## config.mk

```make
export PLATFORM = asap7
export DESIGN_NAME = imem_access_controller
export DESIGN_NICKNAME = d
export VERILOG_FILES = /design/src/rtl/imem_ctrl_pkg.sv /design/src/rtl/imem_starve_counter.sv /design/src/rtl/imem_access_controller.sv
export SDC_FILE = /design/constraint.sdc
export NUM_CORES = 1
export LEC_CHECK = 0
export BUFFER_PORTS_ARGS = -buffer_cell BUFx2_ASAP7_75t_R
export CAP_MARGIN = 25
export CORE_MARGIN = 1.2
export CORE_UTILIZATION = 49
export CORNER = TC
export DETAILED_ROUTE_END_ITERATION = 8
export GPL_ROUTABILITY_DRIVEN = 0
export PLACE_DENSITY = 0.91
export SYNTH_ARGS = -nofsm -noshare
export SYNTH_HDL_FRONTEND = slang
export SYNTH_HIERARCHICAL = 1
export SYNTH_MINIMUM_KEEP_SIZE = 0
export SYNTH_SLANG_ARGS = --single-unit
```

## constraint.sdc

```tcl
# times in ps, capacitances in fF
create_clock -name clk -period 461 [get_ports clk]
set_input_delay 92.2 -clock clk [delete_from_list [all_inputs] [get_ports clk]]
set_output_delay 92.2 -clock clk [all_outputs]
set_load 10 [all_outputs]
```

## src/rtl/imem_ctrl_pkg.sv

```systemverilog
// imem_ctrl_pkg: shared constants for the instruction-memory access controller.
// Rev 1.0 - initial release
`default_nettype none

package imem_ctrl_pkg;

  localparam logic [1:0]  ST_BOOT          = 2'b00;
  localparam logic [1:0]  ST_RUN           = 2'b01;
  localparam logic [31:0] RESET_PC_DEFAULT = 32'h0000_0020;
  localparam int          WORD_COUNT_W     = 16;

  function automatic logic [WORD_COUNT_W-1:0] sat_inc(input logic [WORD_COUNT_W-1:0] v);
    return (&v) ? v : v + 1'b1;
  endfunction

endpackage

`default_nettype wire

```

## src/rtl/imem_starve_counter.sv

```systemverilog
// imem_starve_counter: saturating count of consecutive denied-load cycles.
// Rev 1.0 - initial release
`default_nettype none

module imem_starve_counter #(
  parameter int STARVE_MAX = 4,
  parameter int CNT_W      = 4
) (
  input  logic clk,
  input  logic rst,
  input  logic i_inc,
  input  logic i_clr,
  output logic o_at_max
);

  localparam logic [CNT_W-1:0] c_MAX = CNT_W'(STARVE_MAX);

  logic [CNT_W-1:0] r_cnt;

  always_ff @(posedge clk or negedge rst) begin
    if (!rst) begin
      r_cnt <= '0;
    end else if (i_clr) begin
      r_cnt <= '0;
    end else if (i_inc && (r_cnt != c_MAX)) begin
      r_cnt <= r_cnt + 1'b1;
    end
  end

  assign o_at_max = (r_cnt == c_MAX);

endmodule

`default_nettype wire

```

## src/rtl/imem_access_controller.sv

```systemverilog
// imem_access_controller: boot loader / fetch arbiter for a single-port instruction memory.
// Rev 1.0 - initial release
`default_nettype none

module imem_access_controller
  import imem_ctrl_pkg::*;
#(
  parameter int                ADDR_W     = 32,
  parameter int                DATA_W     = 32,
  parameter logic [ADDR_W-1:0] RESET_PC   = ADDR_W'(RESET_PC_DEFAULT),
  parameter int                STARVE_MAX = 4
) (
  input  logic                    clk,
  input  logic                    rst,
  input  logic                    load_valid,
  output logic                    load_ready,
  input  logic [ADDR_W-1:0]       load_addr,
  input  logic [DATA_W-1:0]       load_data,
  input  logic                    load_done,
  input  logic                    fetch_req,
  input  logic [ADDR_W-1:0]       fetch_addr,
  output logic                    fetch_stall,
  output logic                    fetch_valid,
  output logic [DATA_W-1:0]       fetch_instr,
  output logic                    pc_start_valid,
  output logic [ADDR_W-1:0]       pc_start,
  output logic [ADDR_W-1:0]       mem_addr,
  output logic [DATA_W-1:0]       mem_wdata,
  output logic                    mem_we,
  input  logic [DATA_W-1:0]       mem_rdata,
  output logic [WORD_COUNT_W-1:0] word_count
);

  logic [1:0]              r_state;
  logic                    r_fetch_valid;
  logic [DATA_W-1:0]       r_fetch_instr;
  logic                    r_pc_start_valid;
  logic [ADDR_W-1:0]       r_mem_addr;
  logic [DATA_W-1:0]       r_mem_wdata;
  logic [WORD_COUNT_W-1:0] r_word_count;

  logic w_load_grant;
  logic w_fetch_grant;
  logic w_at_max;
  logic w_boot;

  assign w_boot = (r_state == ST_BOOT);

  // Grants are gated by rst so nothing reaches the memory while reset is held.
  always_comb begin
    w_load_grant  = 1'b0;
    w_fetch_grant = 1'b0;
    if (rst) begin
      if (w_boot) begin
        w_load_grant = load_valid;
      end else if (r_state == ST_RUN) begin
        w_load_grant  = load_valid && (!fetch_req || w_at_max);
        w_fetch_grant = fetch_req && !w_load_grant;
      end
    end
  end

  imem_starve_counter #(
    .STARVE_MAX (STARVE_MAX),
    .CNT_W      (4)
  ) u_starve (
    .clk      (clk),
    .rst      (rst),
    .i_inc    (load_valid && !w_load_grant),
    .i_clr    (!load_valid || w_load_grant),
    .o_at_max (w_at_max)
  );

  always_ff @(posedge clk or negedge rst) begin
    if (!rst) begin
      r_state          <= ST_BOOT;
      r_fetch_valid    <= 1'b0;
      r_fetch_instr    <= '0;
      r_pc_start_valid <= 1'b0;
      r_mem_addr       <= '0;
      r_mem_wdata      <= '0;
      r_word_count     <= '0;
    end else begin
      r_fetch_valid    <= w_fetch_grant;
      r_pc_start_valid <= w_boot && load_done;
      if (w_boot && load_done) begin
        r_state <= ST_RUN;
      end else if (!w_boot && (r_state != ST_RUN)) begin
        r_state <= ST_BOOT;
      end
      if (w_fetch_grant) begin
        r_fetch_instr <= mem_rdata;
        r_mem_addr    <= fetch_addr;
      end
      if (w_load_grant) begin
        r_mem_addr   <= load_addr;
        r_mem_wdata  <= load_data;
        r_word_count <= sat_inc(r_word_count);
      end
    end
  end

  assign load_ready     = w_load_grant;
  assign fetch_stall    = !w_fetch_grant;
  assign mem_we         = w_load_grant;
  assign mem_addr       = w_load_grant ? load_addr : (w_fetch_grant ? fetch_addr : r_mem_addr);
  assign mem_wdata      = w_load_grant ? load_data : r_mem_wdata;
  assign fetch_valid    = r_fetch_valid;
  assign fetch_instr    = r_fetch_instr;
  assign pc_start_valid = r_pc_start_valid;
  assign pc_start       = RESET_PC;
  assign word_count     = r_word_count;

endmodule

`default_nettype wire

```

==> flow_summary.ini, run 1 <==
[global_routing]
overflow = 0
grt_max_degree = 82
grt_usage_pct = 10.49
grt_pass1_vias = 6233
grt_pass1_wl_um = 3091

[hold_path]
min_path_cells = 2
min_to = pc_start_valid$_DFF_PN0_
hold_path_class = in2reg
hold_start = load_done

[die]
boundaryPins = 282
die_area_um2 = 234.9
placement_rows = 47
die_h_um = 15.33
coreArea_um2 = 163.1
initial_utilization_pct = 50.21
die_w_um = 15.33

[placement]
place_area_um2 = 105.1
portBuffers = 249
dp.cells = 980
dp.final_hpwl_um = 1505

[cts]
cts.clk_slew.worst_paths_ps = 15
hold_buffers = 0
cts_num_sinks = 119
htree_num_levels = 4
cts_tree = done
clock_path_buffers = 2
clock_latency_ps = 84
root_buffer = BUFx4
numCtsBuffers = 17

[synth]
ys_types = 33
synthTopCellsByCount = DFFASRHQNx1, INVx1, NAND2x1
syn_area_um2 = 81.88
syn_area_per_cell_um2 = 0.1522
synth_area_leader_cell = DFFASRHQNx1
synthTopCellsByArea = DFFASRHQNx1, NAND2x1, AO21x1, OA21x2, OA211x2
synth-seq-cells = 119
yosys.area.top_type_share_pct = 55.09
async_reset_ff_share_pct = 100.0
ys_seq_area_share_pct = 55.09
yosys_warnings = 33
synth_ff_type = DFFASRHQNx1
syn-instance-count = 538
yosysMostFrequentCell = DFFASRHQNx1

[pwr]
vdd_drop_max_mv = 3.360
power.density_nw_per_um2 = 9791
power_frac_clock_pct = 26.7
p_switching_uw = 504.1
power_frac_comb_pct = 43.2
switching_share_pct = 42.25
p_int_uw = 689.0
p_leak_uw = 0.09780
power_frac_seq_pct = 30.1

[critical_path]
crit_chain = INVx1, AND3x1, AND2x2, AND2x2, OR4x2, BUFx6f, BUFx12f, NAND2x1, OA211x2, AO21x2, BUFx6f
crit_required_ps = 369
ff2ff_setup_slack_ps = 63
worstPathArrival_ps = 415
cp-start-kind = flip-flop
slowest_stage = DFFASRHQNx1
r2r_cells = 13
crit_type = reg2out
critPathMaxStageDelay_ps = 60
end_kind = output pin
rr_startpoint = u_starve/r_cnt[2]$_DFFE_PN0P_
cp_top_family = simple AND/OR/NAND/NOR gates
crit_path_max_fanout = 14
worstReg2RegEnd = u_starve/r_cnt[2]$_DFFE_PN0P_
cp_num_buf_inv = 4

[run_status]
violations = negative setup slack
outcome = finished with violations

[layout]
num-fill-cells = 715
area_delta_synth_final_pct = 48.84
fin_nets = 1080
final_cell_area_um2 = 121.9
seqCellArea_um2 = 45.11
layout.cells.non_filler = 1054
layout-drive-gt1-share_pct = 49.17
multiInputGateArea_um2 = 28.68
diodes = 0

[route]
wirelength_um = 2198
drt-m2-wl_um = 645
dr.pass1.iters = 4
drt_iter0_markers = 116
m3WireLength_um = 1045
final_antenna_net_count = 0
vias = 6650
avgRoutedWirePerCell_um = 2.085
wl_m4_um = 315
viasPerCell = 6.309
drc_errors = 0

[sta]
layout_setup_ws_ps = -45.73
rsz0062_at_grt = true
drv_slew = 0
slew_headroom_pct = 54.95
setup_viol = 47
fin_crit_ps = 506.7
fin_crit_sh_pct = 109.9
hold_violations = 0
fin_skew_ps = 7.930
final.setup.tns_ps = -1362
tightest_slew_ps = 144.2
fmax_ghz = 1.973

[job]
max-cap-violations = 0
==> cell families (layout without fill, tap and decap cells) <==
group	after synthesis	after routing	synth area share, %
AO/OA/AOI/OAI	142	142	17.81
buffers and inverters	127	401	10.17
flip-flops	119	119	55.09
AND/OR/NAND/NOR	140	140	15.33
other	3	151	0.1603
XOR/XNOR	7	7	1.442
==> worst max-delay path by stage <==
stage,from,end,slack (ps),cells after the start
floorplan,u_starve/r_cnt[2]$_DFFE_PN0P_,mem_addr[26],48,9
global placement,u_starve/r_cnt[2]$_DFFE_PN0P_,mem_addr[24],28,9
detailed placement,u_starve/r_cnt[2]$_DFFE_PN0P_,mem_addr[29],27,9
CTS,u_starve/r_cnt[2]$_DFFE_PN0P_,mem_addr[10],-38,10
global route,u_starve/r_cnt[2]$_DFFE_PN0P_,mem_addr[0],-58,11
finish,u_starve/r_cnt[2]$_DFFE_PN0P_,mem_addr[16],-46,11
==> sequential cells by signal, indices dropped and copies added (netlist names) <==
signal          cells
r_mem_addr         32
fetch_valid         1
word_count         16
u_starve/r_cnt      4
r_state             1
r_mem_wdata        32
pc_start_valid      1
fetch_instr        32
==> cells in the final DEF, fill, tap and decap left out, drive strengths merged <==
cell / Yosys / routed
BUF: 60 / 319
TIEHI: 2 / 120
DFFASRHQN: 119 / 119
INV: 67 / 81
NAND2: 65 / 65
AO21: 64 / 64
AND2: 40 / 40
OA21: 37 / 37
OA211: 31 / 31
TIELO: 1 / 31
OR3: 9 / 9
OR4: 9 / 9
XNOR2: 7 / 7
NOR2: 6 / 6
OR2: 4 / 4
OAI21: 3 / 3
AOI21: 3 / 3
AND3: 3 / 3
OR5: 2 / 2
AOI22: 2 / 2
AO31: 1 / 1
CKINVDC: 0 / 1
AND4: 1 / 1
OA31: 1 / 1
NOR3: 1 / 1
==> metrics by stage <==
| step | hold slack [ps] | setup WS, ps | utilization, % | power, uW |
|---|---|---|---|---|
| finish | 29.89 | -45.73 | 74.73 | 1193 |
| global route | 23.46 | -58.41 | 74.73 | 1223 |
| floorplan | 57.12 | 47.93 | - | 712.7 |
| detailed placement | 60.60 | 26.56 | 64.46 | 805.7 |
| global placement | 60.47 | 27.55 | 64.46 | 801.7 |
| CTS | 28.40 | -37.80 | 70.67 | 1160 |
==> power by group through the flow <==
stage	Sequential [uW]	Clock (uW)	Combinational, uW
floorplan	359	0	354
global placement	362	0	439
detailed placement	363	0	442
CTS	358	321	481
global route	362	332	529
finish	359	318	515
==> final cells by class <==
| cell class | count | area share, % |
|---|---|---|
| tie | 151 | 5.419 |
| sequential | 119 | 37.01 |
| clock inverter | 15 | 1.412 |
| clock buffer | 17 | 2.763 |
| timing repair buffer | 302 | 25.10 |
| tap | 94 | 2.249 |
| multi-input combinational | 289 | 23.53 |
| inverter | 67 | 2.512 |
==> per-layer routing <==
metal,share of wire (%),GRT usage [%],vias to the layer above
M1,-,-,2372
M2,29,20.71,3487
M3,48,20.36,613
M4,14,5.043,178
M5,8.7,5.828,0
M6,0,0,0
M7,0,0,-
==> what timing repair did <==
item / CTS / global route
setup buffers: 11 / 19
setup endpoints to repair: 67 / 66
gates resized for setup: 149 / 116
pin swaps: 1 / 7
cloned: 3 / 9
(Power assumes the default switching activity.)
==> run 2, diff against run 1 <==
--- a/config.mk
+++ b/config.mk
@@ -5,10 +5,11 @@
 export SDC_FILE = /design/constraint.sdc
 export NUM_CORES = 1
 export LEC_CHECK = 0
+export ABC_AREA = 1
 export BUFFER_PORTS_ARGS = -buffer_cell BUFx2_ASAP7_75t_R
 export CAP_MARGIN = 25
 export CORE_MARGIN = 1.2
-export CORE_UTILIZATION = 49
+export CORE_UTILIZATION = 50
 export CORNER = TC
 export DETAILED_ROUTE_END_ITERATION = 8
 export GPL_ROUTABILITY_DRIVEN = 0
==> flow_summary.ini, run 2 <==
[layout]
mostFrequentLayoutCells = BUFx2, TIEHIx1, DFFASRHQNx1, NOR2x1, AO21x1
fin_nets = 1154
diodes = 0
final_common_cell = BUFx2
num-fill-cells = 708
area_delta_synth_final_pct = 50.34
layout-drive-gt1-share_pct = 43.95

[critical_path]
end_kind = output pin
cp-start-kind = flip-flop
slowest_stage = DFFASRHQNx1
crit_chain = INVx2, AND4x2, AND2x4, NOR2x2, BUFx6f, BUFx12f, BUFx3, NOR2x1, OA21x2, BUFx6f
crit_required_ps = 369
critPathMaxStageDelay_ps = 66
crit_top_cell = BUFx6f
worstPathArrival_ps = 373
crit_type = reg2out
crit_path_max_fanout = 4

[cts]
htree_num_levels = 4
cts_tree = done
clock_path_buffers = 2
cts_num_sinks = 119
hold_buffers = 0
cts.clk_slew.worst_paths_ps = 15
root_buffer = BUFx4
clock_latency_ps = 84
numCtsBuffers = 17

[pwr]
vdd_drop_max_mv = 3.365
power.density_nw_per_um2 = 9393
power.total_uw = 1235
p_leak_uw = 0.1079

[sta]
fin_crit_ps = 465.0
hold_violations = 0
drv_slew = 0
fmax_ghz = 2.151
rsz0062_at_grt = true
setup_viol = 21
fin_hold_ws_ps = 24.66
fin_crit_sh_pct = 100.9
slew_headroom_pct = 22.53
tightest_slew_ps = 247.9
fin_skew_ps = 6.673
layout_setup_ws_ps = -3.969

[die]
die_h_um = 15.62
coreArea_um2 = 170.8
die_area_um2 = 244.1
die_w_um = 15.62
placement_rows = 48
initial_utilization_pct = 51.20
boundaryPins = 282

[synth]
synth_comb_area_leader = simple AND/OR/NAND/NOR gates
syn_area_per_cell_um2 = 0.1431
yosys_warnings = 33
synth-xor-area-share_pct = 1.834
async_reset_ff_share_pct = 100.0
yosys.area_share.simple_pct = 21.79
ys_seq_area_share_pct = 51.59
yosysMostFrequentCell = NOR2x1
synth_area_leader_cell = DFFASRHQNx1
syn_area_um2 = 87.44
ys_types = 26
synth_ff_type = DFFASRHQNx1
yosys.area.top_type_share_pct = 51.59
syn-instance-count = 611
synth-seq-cells = 119
synthTopCellsByArea = DFFASRHQNx1, NOR2x1, AO21x1, BUFx2, OA21x2
synthAdderAreaFrac_pct = 0
synthTopCellsByCount = NOR2x1, DFFASRHQNx1, AO21x1
synth_compound_area_share_pct = 16.22

[route]
wl_m4_um = 404
avgRoutedWirePerCell_um = 2.317
viasPerCell = 6.402
wirelength_um = 2616
drt_iter0_markers = 138
m3WireLength_um = 1213
dr.pass1.iters = 3
vias = 7228
drt-m2-wl_um = 790
drc_errors = 0
final_antenna_net_count = 0

[global_routing]
grt_pass1_vias = 6541
grt_pass1_wl_um = 3514
overflow = 0
grt_usage_pct = 11.51
grt_max_degree = 103

[hold_path]
hold_path_class = in2reg

[placement]
dp.final_hpwl_um = 1617
portBuffers = 249

[job]
max-cap-violations = 0

[run_status]
outcome = finished with violations
violations = negative setup slack
==> run 2: cell count changes in the layout (fill, tap and decap cells not counted), sizes merged, moves of 28 or more <==
cell and change:
AO21 +33, OA211 -31, OR2 +28, AND2 -35, NAND2 -36, NOR2 +123
==> run 2: where the power goes <==
group	switching, uW	total, uW	internal, uW
Sequential	41.9	354	313
Clock	136	343	207
Combinational	340	537	197
==> run 2: timing repair <==
action / 4_1_cts / 5_1_grt
resized for setup: 125 / 153
pin swaps: 2 / 39
cloned: 11 / 10
endpoints found under the setup margin: 66 / 64
endpoints found under the hold margin: 0 / 0
setup buffers: 11 / 13
==> run 2: metrics by stage <==
step	TNS [ps]	utilization, %	worst slack [ps]	area [um^2]	instances
4_1_cts	0	71.74	0.02925	122.5	1106
6_report	-44.91	76.98	-3.969	131.5	1129
3_3_place_gp	0	65.48	36.26	111.8	1053
3_5_place_dp	0	65.48	29.20	111.8	1053
5_1_grt	-585.8	76.98	-15.75	131.5	1129
2_1_floorplan	0	-	35.04	93.91	759
==> run 2: layout make-up <==
cell class / count / area, um^2 / area share, %
clock buffers: 23 / 4.461 / 3.394
flip-flops and latches: 119 / 45.11 / 34.32
repair inverters: 1 / 0.1166 / 0.08873
clock inverters: 8 / 0.7144 / 0.5435
well taps: 96 / 2.799 / 2.130
multi-input cells: 367 / 36.39 / 27.68
repair buffers: 302 / 32.28 / 24.56
inverters: 62 / 2.974 / 2.263
tie cells: 151 / 6.605 / 5.024
==> run 2: cell families (layout without fill, tap and decap cells) <==
group,after synthesis,after routing
other,3,151
AO/OA/AOI/OAI,149,149
AND/OR/NAND/NOR,207,208
flip-flops,119,119
XOR/XNOR,10,10
buffers and inverters,123,396
==> run 2: per-layer routing <==
metal	GRT usage [%]	part of all wire (%)
M4	6.657	15
M3	21.75	46
M6	0	0
M5	5.778	7.9
M7	0	0
M2	23.00	30
==> run 2: final timing paths <==
| path | start | endpoint | depth (start not counted) | slack (ps) |
|---|---|---|---|---|
| setup / recovery | u_starve/r_cnt[2]$_DFFE_PN0P_ | mem_addr[28] | 10 | -4 |
| hold / removal | load_done | r_state[0]$_DFFE_PN0P_ | 3 | 25 |
| setup reg to reg | u_starve/r_cnt[2]$_DFFE_PN0P_ | word_count[11]$_DFFE_PN0P_ | 13 | 90 |
| hold reg to reg | r_state[0]$_DFFE_PN0P_ | r_state[0]$_DFFE_PN0P_ | 1 | 61 |
| max in group asynchronous | rst | fetch_instr[31]$_DFFE_PN0P_ | 2 | 335 |
| min in group asynchronous | rst | word_count[13]$_DFFE_PN0P_ | 2 | 28 |
==> run 2: worst max-delay path: cells and delay by family, from the launching register on <==
family,cells,cell delay (ps)
and+or+nand+nor,4,90
DFF,1,66
buffers and inverters,5,102
AOI/OAI and AO/OA,1,25
